==> src/rtl/cadence_gen.sv <==
// cadence_gen
// -----------------------------------------------------------------------------
// Cadence sensor emulator. Produces a square wave with programmable clean
// high/low phase lengths. Each clean edge can optionally be preceded by a
// contact-bounce burst of glitch pairs. Clean edges are flagged with one-cycle
// pulses, and clean rising edges are counted so that checkers can correlate
// them with a downstream cadence filter.
//
// Ports
//   clk          in   system clock
//   rst          in   synchronous active-high reset
//   en           in   run enable (level). Sampled on IDLE exit and at the end
//                     of each LOW phase only.
//   half_period  in   clean phase length in cycles (0 behaves as 1)
//   bounce_cnt   in   glitch pairs before each clean edge (0 = none)
//   bounce_gap   in   each glitch segment lasts bounce_gap+1 cycles
//   cadence      out  emulated sensor output (registered)
//   edge_rise    out  pulse on the first cycle of each clean HIGH phase
//   edge_fall    out  pulse on the first cycle of each LOW phase that follows
//                     HIGH or BNC_F
//   rev_cnt      out  clean rising edges since reset, wrapping
//   busy         out  high in every state except IDLE
//   dbg_state    out  current FSM state encoding, for checkers
//
// Handshake: there is no valid/ready pair. en is a plain level request, and
// every output is a registered per-cycle value that is valid on every cycle.
// -----------------------------------------------------------------------------
module cadence_gen #(
  parameter int PER_W = 24,
  parameter int BNC_W = 8,
  parameter int REV_W = 16
) (
  input  logic             clk,
  input  logic             rst,
  input  logic             en,
  input  logic [PER_W-1:0] half_period,
  input  logic [BNC_W-1:0] bounce_cnt,
  input  logic [BNC_W-1:0] bounce_gap,
  output logic             cadence,
  output logic             edge_rise,
  output logic             edge_fall,
  output logic [REV_W-1:0] rev_cnt,
  output logic             busy,
  output logic [2:0]       dbg_state
);

  // The toggle counter is one bit wider than the bounce operand so that
  // 2*bounce_cnt segments fit (for example, 255 pairs gives 510 segments).
  localparam int TOG_W = BNC_W + 1;

  typedef enum logic [2:0] {
    S_IDLE  = 3'd0,
    S_LOW   = 3'd1,
    S_BNC_R = 3'd2,
    S_HIGH  = 3'd3,
    S_BNC_F = 3'd4
  } state_t;

  state_t             state_q, state_d;
  logic [PER_W-1:0]   phase_q, phase_d;   // cycles left in a clean phase, minus 1
  logic [BNC_W-1:0]   seg_q, seg_d;       // cycles left in a glitch segment, minus 1
  logic [TOG_W-1:0]   tog_q, tog_d;       // segments left in the burst, minus 1
  logic [BNC_W-1:0]   gap_q, gap_d;       // bounce_gap captured at burst entry
  logic               cadence_q, cadence_d;
  logic               edge_rise_q, edge_rise_d;
  logic               edge_fall_q, edge_fall_d;
  logic [REV_W-1:0]   rev_q, rev_d;
  logic               busy_q, busy_d;

  // Load values are derived from the live operands. Sampling them only on a
  // state entry is what makes a mid-state change take effect at the next entry.
  logic [PER_W-1:0]   phase_load;
  logic [TOG_W-1:0]   tog_load;
  logic               bounce_on;

  // A state change is requested as (enter, tgt). The entry actions, which are
  // counter loads and output values, are applied in a single place below.
  logic               enter;
  state_t             tgt;

  always_comb begin
    phase_load = (half_period == '0) ? '0 : (half_period - PER_W'(1));
    tog_load   = {bounce_cnt, 1'b0} - TOG_W'(1);
    bounce_on  = (bounce_cnt != '0);
  end

  always_comb begin
    state_d     = state_q;
    phase_d     = phase_q;
    seg_d       = seg_q;
    tog_d       = tog_q;
    gap_d       = gap_q;
    cadence_d   = cadence_q;
    edge_rise_d = 1'b0;
    edge_fall_d = 1'b0;
    rev_d       = rev_q;
    busy_d      = busy_q;
    enter       = 1'b0;
    tgt         = S_IDLE;

    case (state_q)
      S_IDLE: begin
        if (en) begin
          enter = 1'b1;
          tgt   = S_LOW;
        end
      end

      S_LOW: begin
        if (phase_q == '0) begin
          enter = 1'b1;
          if (!en)            tgt = S_IDLE;
          else if (bounce_on) tgt = S_BNC_R;
          else                tgt = S_HIGH;
        end else begin
          phase_d = phase_q - PER_W'(1);
        end
      end

      // en is deliberately ignored from here until the end of the next LOW
      // phase, so a started revolution always completes.
      S_HIGH: begin
        if (phase_q == '0) begin
          enter = 1'b1;
          tgt   = bounce_on ? S_BNC_F : S_LOW;
        end else begin
          phase_d = phase_q - PER_W'(1);
        end
      end

      S_BNC_R, S_BNC_F: begin
        if (seg_q == '0) begin
          if (tog_q == '0) begin
            enter = 1'b1;
            tgt   = (state_q == S_BNC_R) ? S_HIGH : S_LOW;
          end else begin
            // The next glitch segment starts with the opposite level.
            tog_d     = tog_q - TOG_W'(1);
            seg_d     = gap_q;
            cadence_d = ~cadence_q;
          end
        end else begin
          seg_d = seg_q - BNC_W'(1);
        end
      end

      default: begin
        enter = 1'b1;
        tgt   = S_IDLE;
      end
    endcase

    if (enter) begin
      state_d = tgt;
      case (tgt)
        S_IDLE: begin
          cadence_d = 1'b0;
          busy_d    = 1'b0;
        end
        S_LOW: begin
          cadence_d   = 1'b0;
          busy_d      = 1'b1;
          phase_d     = phase_load;
          // A LOW phase entered from IDLE is not a clean falling edge.
          edge_fall_d = (state_q == S_HIGH) || (state_q == S_BNC_F);
        end
        S_HIGH: begin
          cadence_d   = 1'b1;
          busy_d      = 1'b1;
          phase_d     = phase_load;
          edge_rise_d = 1'b1;
          rev_d       = rev_q + REV_W'(1);
        end
        S_BNC_R, S_BNC_F: begin
          // A rising burst starts high (1,0,...,0). A falling burst starts
          // low (0,1,...,1).
          cadence_d = (tgt == S_BNC_R);
          busy_d    = 1'b1;
          seg_d     = bounce_gap;
          gap_d     = bounce_gap;
          tog_d     = tog_load;
        end
        default: begin
          cadence_d = 1'b0;
          busy_d    = 1'b0;
        end
      endcase
    end
  end

  // Reset overrides en and aborts any burst with cadence forced low.
  always_ff @(posedge clk) begin
    if (rst) begin
      state_q     <= S_IDLE;
      phase_q     <= '0;
      seg_q       <= '0;
      tog_q       <= '0;
      gap_q       <= '0;
      cadence_q   <= 1'b0;
      edge_rise_q <= 1'b0;
      edge_fall_q <= 1'b0;
      rev_q       <= '0;
      busy_q      <= 1'b0;
    end else begin
      state_q     <= state_d;
      phase_q     <= phase_d;
      seg_q       <= seg_d;
      tog_q       <= tog_d;
      gap_q       <= gap_d;
      cadence_q   <= cadence_d;
      edge_rise_q <= edge_rise_d;
      edge_fall_q <= edge_fall_d;
      rev_q       <= rev_d;
      busy_q      <= busy_d;
    end
  end

  assign cadence   = cadence_q;
  assign edge_rise = edge_rise_q;
  assign edge_fall = edge_fall_q;
  assign rev_cnt   = rev_q;
  assign busy      = busy_q;
  assign dbg_state = state_q;

endmodule

==> config.mk <==
export PLATFORM = ihp-sg13g2
export DESIGN_NAME = cadence_gen
export DESIGN_NICKNAME = d
export VERILOG_FILES = /design/src/rtl/cadence_gen.sv
export SDC_FILE = /design/constraint.sdc
export NUM_CORES = 1
export LEC_CHECK = 0
export ABC_AREA = 0
export BUFFER_PORTS_ARGS = -buffer_cell sg13g2_buf_4
export CORE_MARGIN = 20
export CORE_UTILIZATION = 45
export CTS_BUF_LIST = sg13g2_buf_8
export CTS_CLUSTER_SIZE = 5
export DETAILED_ROUTE_END_ITERATION = 8
export PLACE_DENSITY = 0.66
export SYNTH_ARGS = -nofsm -noshare
export SYNTH_HDL_FRONTEND = slang
export SYNTH_SLANG_ARGS = --single-unit
export TNS_END_PERCENT = 100
==> constraint.sdc <==
create_clock -name clk -period 1.8 [get_ports clk]
set_clock_uncertainty 0.1 [all_clocks]
set_input_delay 0.36 -clock clk [delete_from_list [all_inputs] [get_ports clk]]
set_output_delay 0.36 -clock clk [all_outputs]
set_load 0.02 [all_outputs]
Word-level counts from Yosys, hierarchy flattened:

Index checks and enable logic that the tools add are counted.
W data, S select, Z words.

* register bits: 72
* output and inout bits: 23
* logic and storage cells: 84

* bitwise gates (word level): 3
* equal/unequal tests: 9
* reduce and logical (&&, ||, !) cells: 19
* mux-type cells: 37
* add/subtract/negate cells: 6

Operators by type and width (count)
* $mux W24: 5
* $logic_not A24 Y1: 2
* $sub A24 B1 Y24 const B: 2
* $mux W9: 5
* $mux W8: 5
* $sub A9 B1 Y9 const B: 2
* $add A16 B1 Y16 const B: 1
* $eq A3 B2 Y1 const B: 4
* $mux W1: 12
* $pmux W3 S4: 1
* $mux W2: 5
* $reduce_or A2 Y1: 5
* $logic_not A9 Y1: 1
* $logic_not A8 Y1: 1
* $reduce_bool A8 Y1: 1
* $sub A8 B1 Y8 const B: 1
* $eq A3 B1 Y1 const B: 2
* $eq A3 B3 Y1 const B: 2
* $mux W3: 2
* $reduce_and A2 Y1: 2
* $reduce_bool A2 Y1: 2
* $reduce_or A4 Y1: 1
* $logic_not A3 Y1: 1
* $not A1 Y1: 3
* 6 further kinds: 6

Logic depth before layout (Yosys ltp):

Gate-level depths: netlist of the first run.

* depth after elaboration: 9
* depth in mapped cells: 10
* depth with buffers taken out: 6

Worst setup path before layout of the first run:

No wires, ideal clock.

* path kind: input -> register
* start: input bounce_cnt[0]
* end: register rev_q[13] (netlist: rev_cnt[13])
* cell stages on the path: 8
* setup time: 122 ps
* data required time: 1578 ps
* slack: 96 ps
* arrival time: 1482 ps
* path buffers: 2
* path through: or4_1 buf_4 nor4_2 nand4_1 and3_2 buf_8 nor4_2 mux2_1

* longest elaborated chain between the ends: 7
* elaborated cells on any way between the ends: 9
* those cells by class: eq/ne: 1; mux: 6; reduce/logical: 2

RTL lines
* from (decl): RTL line 37 `input logic [BNC_W-1:0] bounce_cnt,`
* $reduce_bool A8 Y1 *: RTL line 84 `bounce_on = (bounce_cnt != '0);`
* $mux W1: RTL line 113 `else if (bounce_on) tgt = S_BNC_R;`
* $mux W2: RTL line 112 `if (!en) tgt = S_IDLE;`
* $mux W2: RTL line 110 `if (phase_q == '0) begin`
* $pmux W3 S4 *: RTL line 101 `case (state_q)`
* $eq A3 B2 Y1 *: RTL line 155 `case (tgt)`
* $reduce_and A2 Y1 (no line) *
* to (signal assigned): RTL line 213 `rev_q <= rev_d;`
* to (decl): RTL line 67 `logic [REV_W-1:0] rev_q, rev_d;`

Every way passes the cells marked *; elsewhere a longest branch is shown, timed or not.
A chain may end at the register's enable or synchronous reset.

Final worst setup path of the first run:

* start: register phase_q[2]
* end: register rev_q[10] (netlist: rev_cnt[10])

* longest elaborated chain between the ends: 5
* elaborated cells on any way between the ends: 8
* those cells by class: eq/ne: 1; mux: 5; reduce/logical: 2

RTL lines
* from (decl): RTL line 60 `logic [PER_W-1:0] phase_q, phase_d;`
* from (signal assigned): RTL line 206 `phase_q <= phase_d;`
* $logic_not A24 Y1 *: RTL line 110, 123
* $mux W3 or $mux W2 (tied branches): RTL line 123, 110
* $pmux W3 S4: RTL line 101
* $eq A3 B2 Y1: RTL line 155
* $reduce_and A2 Y1 (no line) *

Marked as above.

==> results.cfg, run 1 <==
[timing]
drv_fanout = 1
hold_viol = 0
slew_violations = 0
setup_viol = 0
timing.hold.ws_ns = 0.199
rsz0062_at_grt = no
layout_min_cycle_time_ns = 1.70
finalCritPeriodShare_pct = 94.4
slew_headroom_pct = 88.1
tightest_slew_ns = 0.297
timing.fmax_mhz = 589

[placed_design]
dp_cells = 783
globalplace.congestion = 0.539
port_buffers = 65
placed_area_um2 = 10900
post-dp-hpwl_um = 15600

[routing]
wl_metal3_um = 8150
ant_nets = 0
wl_metal2_um = 10400
route.vias.total = 4973
drt_wl_total_um = 19300
post-route-drc-count = 0
first_iter_violations = 225
wl_per_cell_um = 23.8
metal4_length_um = 681
dr.pass1.iters = 4
via_per_inst = 6.13

[die]
start_util_pct = 46.6
taps = 0
num_rows = 37
die_area_um2 = 33900
ioPinCount = 66
die_width_um = 184
coreArea_um2 = 20100
dieHeight_um = 184

[finish]
final_cell_mix = dfrbpq_1 (72), tiehi (72), buf_4 (70)
final_nets = 848
postLayoutCoreUtil_pct = 56.8
final_cells = 811
fin_area_um2 = 11400
area_delta_synth_final_pct = 22.1
drive_above_1_share_pct = 16.8
diodes = 0

[clocking]
clock_path_buffers = 2
cts-buffers-inserted = 17
cts_hold_buf = 0
htreeDepth = 4
clock-sinks = 72
cts_root_buf = buf_8
cts.clk_slew.worst_paths_ns = 0.03
tritoncts = done
clk_latency_ns = 0.23

[synth]
ys_seq_area_share_pct = 37.7
syn_area_um2 = 9350
synth_ff_type = dfrbpq_1
synth_cell_types = 38
syn-instance-count = 619
avgSynthCellArea_um2 = 15.1
synth_area_leaders = dfrbpq_1 (38%), o21ai_1 (5.2%), a21oi_1 (4.3%), nand3_1 (3.7%), nor3_1 (3.6%)
ys_ff_latch = 72
synth_area_leader_cell = dfrbpq_1
ys_warn_count = 1
synth_top_cell_area_share_pct = 37.7

[setup_path]
crit-reg2reg-capture = rev_cnt[10]
r2r_slack_ns = 0.10
end_kind = flip-flop
critical_path_class = reg2reg
ff2ff_path_depth = 8
crit_path_start_kind = flip-flop
reg2reg_from = phase_q[2]
cp_max_fo = 8
cp_data_arrival_time_ns = 1.71
critPathLaunch = phase_q[2]
required_ns = 1.81

[worst_hold_path]
holdPathEnd = gap_q[4]
hold_path_class = reg2reg
whs_path_depth = 2
holdCritStartpoint = gap_q[4]

[pwr]
ir_drop_v = 0.00746
power_density_nw_per_um2 = 352
p_leak_nw = 596
power_w = 0.00402

[global_route]
grt_util_all_layers_pct = 7.86
gr-total-overflow = 0
antenna_found_initial = 0
grt_pass1_vias = 4893
grt_max_degree = 17
grt_first_pass_wirelength_um = 30800

[status]
outcome = finished with violations
failed_checks = fanout limit

[job]
max_cap_violations = 0
==> cells in the mapped netlist, drive strengths merged, types with 17 or more instances <==
cell type,instances
nor2b,26
dfrbpq,72
nor3,51
mux2,17
nand3,38
nand2,36
nor4,31
xor2,17
nand4,19
nor2,45
o21ai,54
buf,53
a21oi,44
==> state kept, by name, summed over array words and instances (netlist names) <==
signal,cells
edge_rise,1
gap_q,8
seg_q,8
busy,1
dbg_state,3
tog_q,9
phase_q,24
cadence,1
edge_fall,1
rev_cnt,16
==> critical path, stage by stage, from the launching register on <==
cell      delay, ns
dfrbpq_1       0.20
nor3_2         0.17
and4_2         0.25
and3_1         0.18
a22oi_1        0.11
buf_4          0.13
buf_1          0.13
nor3_2         0.13
mux2_1         0.18
==> logic make-up after synthesis <==
group	share of synthesized area [%]
AOI/OAI and AO/OA	12.0
xor gates and xnor gates	4.50
buffers and inverters	7.90
DFF	37.7
muxes	3.30
other	0.0777
and+or+nand+nor	34.5
==> through the flow <==
| step | TNS, ns | setup WS [ns] |
|---|---|---|
| 3_5_place_dp | -1.51 | -0.0948 |
| 6_report | 0 | 0.101 |
| 4_1_cts | 0 | 0.0440 |
| 2_1_floorplan | 0 | 0.0959 |
| 3_3_place_gp | -0.159 | -0.0292 |
| 5_1_grt | 0 | 0.000628 |
==> report_power, final <==
group	switching (W)	total [W]	internal [W]
Clock	0.000456	0.00116	0.000699
Sequential	0.0000424	0.00229	0.00225
Combinational	0.000320	0.000568	0.000248
==> area by class of cell <==
type | instances | area (um^2)
inverters | 13 | 70.8
clock inverters | 8 | 43.5
repair buffers | 149 | 1730
fillers | 1142 | 8660
tie cells | 72 | 523
clock buffers | 17 | 401
multi-input cells | 480 | 5120
flip-flops and latches | 72 | 3530
==> metal layers <==
| layer | part of all wire, % | global-route usage [%] | vias up |
|---|---|---|---|
| Metal3 | 42 | 11.6 | 134 |
| Metal1 | - | - | 2585 |
| Metal2 | 54 | 20.8 | 2254 |
| Metal5 | 0 | 0 | - |
| Metal4 | 3.5 | 0.188 | 0 |
==> repair_timing <==
| action | CTS | global route |
|---|---|---|
| resized for setup | 0 | 5 |
| endpoints found under the setup margin | 0 | 29 |
| setup buffers | 0 | 3 |
==> worst max path at each step <==
stage	end	slack, ns
after detailed placement	rev_cnt[5]	-0.09
final	rev_cnt[10]	0.10
after CTS	rev_cnt[10]	0.04
after global placement	rev_cnt[5]	-0.03
after floorplan	rev_cnt[13]	0.1
after global routing	tog_q[6]	0.0006
No activity file was read; power rests on OpenSTA's default activity.
==> run 2, diff against run 1 <==
--- a/config.mk
+++ b/config.mk
@@ -12,7 +12,7 @@
 export CTS_BUF_LIST = sg13g2_buf_8
 export CTS_CLUSTER_SIZE = 5
 export DETAILED_ROUTE_END_ITERATION = 8
-export PLACE_DENSITY = 0.66
+export PLACE_DENSITY = 0.64
 export SYNTH_ARGS = -nofsm -noshare
 export SYNTH_HDL_FRONTEND = slang
 export SYNTH_SLANG_ARGS = --single-unit
==> constraint.sdc (replaced) <==
create_clock -name clk -period 2.1 [get_ports clk]
set_clock_uncertainty 0.1 [all_clocks]
set_input_delay 0.42 -clock clk [delete_from_list [all_inputs] [get_ports clk]]
set_output_delay 0.42 -clock clk [all_outputs]
set_load 0.02 [all_outputs]
==> results.cfg, run 2 (same netlist as run 1, synthesis figures left out) <==
[status]
outcome = finished with violations
failed_checks = fanout limit

[timing]
rsz0062_at_grt = no
tightest_slew_ns = 0.356
tns_ns = 0
slew_violations = 0
drv_fanout = 1
hold_viol = 0
layout_min_cycle_time_ns = 1.89
finalCritPeriodShare_pct = 89.8
slew_headroom_pct = 85.8
setup_viol = 0
timing.fmax_mhz = 530

[global_route]
grt_pass1_vias = 4790
antenna_found_initial = 0
grt_first_pass_wirelength_um = 30000
gr-total-overflow = 0
grt_util_all_layers_pct = 7.56
grt_max_degree = 17

[die]
ioPinCount = 66
taps = 0
coreArea_um2 = 20100
die_width_um = 184
start_util_pct = 46.6
num_rows = 37
die_area_um2 = 33900
dieHeight_um = 184

[pwr]
p_int_w = 0.00271
power_frac_clock_pct = 29.2
combinationalPowerShare_pct = 13.0
ir_drop_v = 0.00655
p_leak_nw = 612
power_frac_seq_pct = 57.8
power_density_nw_per_um2 = 308
p_sw_w = 0.000693
swShare_pct = 20.4

[routing]
post-route-drc-count = 0
first_iter_violations = 213
via_per_inst = 6.15
dr.pass1.iters = 5
ant_nets = 0
drt_wl_total_um = 19000
wl_per_cell_um = 24.3
route.vias.total = 4808

[finish]
final_cells = 782
final_cell_mix = dfrbpq_1 (72), tiehi (72), buf_4 (68)
diodes = 0
final_nets = 819
largest_reg_flops = 24
regMostFlops = phase_q
drive_above_1_share_pct = 15.5
postLayoutCoreUtil_pct = 55.0
area_delta_synth_final_pct = 18.1

[clocking]
cts-buffers-inserted = 17
clock_path_buffers = 2
tritoncts = done
clock-sinks = 72
cts_hold_buf = 0
clk_latency_ns = 0.23
cts_root_buf = buf_8
htreeDepth = 4
cts.repair.resized = 0
cts.clk_slew.worst_paths_ns = 0.03
post_cts.repair.setup_buffers = 0

[setup_path]
cp_data_arrival_time_ns = 1.88
required_ns = 2.10
cp_max_fo = 8
crit_path_start_kind = flip-flop
end_kind = flip-flop
critical_path_class = reg2reg

[placed_design]
post-dp-hpwl_um = 15200
port_buffers = 65
dp_cells = 757
globalplace.congestion = 0.499

[job]
max_cap_violations = 0

[worst_hold_path]
hold_path_class = reg2reg
run 2: changes by cell type in the layout (fill, tap and decap cells not counted), moves of 2 or more:
cell / delta
buf_1: -19
buf_8: -6
nor4_2: -3
buf_2: -2
buf_4: -2
nor4_1: +3
run 2: final timing paths:
| path | start | end | slack (ns) | depth (start not counted) |
|---|---|---|---|---|
| setup / recovery | dbg_state[2] | seg_q[7] | 0.21 | 7 |
| hold / removal | gap_q[7] | gap_q[7] | 0.19 | 2 |
| setup reg to reg | dbg_state[2] | seg_q[7] | 0.21 | 7 |
| hold reg to reg | gap_q[7] | gap_q[7] | 0.19 | 2 |
run 2: critical path, cell delays in order (launching register included):
cell	delay (ns)
dfrbpq_1	0.28
xnor2_1	0.26
nor2_2	0.14
nand3_1	0.10
nand3_1	0.32
nor2_2	0.27
buf_2	0.19
o21ai_1	0.09
run 2: layer usage:
layer,routed length (um),global-route usage [%],up-vias
Metal1,-,-,2519
Metal2,10000,19.2,2170
Metal3,8320,11.8,119
Metal4,600,0.201,0
Metal5,0,0,-
run 2: per-stage QoR:
| stage | total power (W) | instance area [um^2] | hold slack, ns | setup slack, ns |
|---|---|---|---|---|
| finish | 0.00340 | 11000 | 0.192 | 0.213 |
| floorplan | 0.00229 | 9860 | 0.172 | 0.336 |
| detailed placement | 0.00242 | 10600 | 0.187 | 0.0635 |
| CTS | 0.00342 | 11000 | 0.195 | 0.227 |
| global route | 0.00353 | 11000 | 0.219 | 0.0664 |
| global placement | 0.00241 | 10600 | 0.183 | 0.0936 |
run 2: cell type report:
class	count	area, um^2
sequential	72	3530
inverter	13	70.8
clock inverter	8	43.5
timing repair buffer	120	1400
multi-input combinational	480	5070
clock buffer	17	401
fill	1170	9030
tie	72	523
run 2: power groups by stage:
| stage | clock network [W] | registers, W | logic [W] |
|---|---|---|---|
| floorplan | 0 | 0.00197 | 0.000321 |
| global placement | 0 | 0.00198 | 0.000431 |
| detailed placement | 0 | 0.00198 | 0.000437 |
| CTS | 0.00102 | 0.00196 | 0.000440 |
| global route | 0.00107 | 0.00197 | 0.000486 |
| finish | 0.000995 | 0.00197 | 0.000442 |
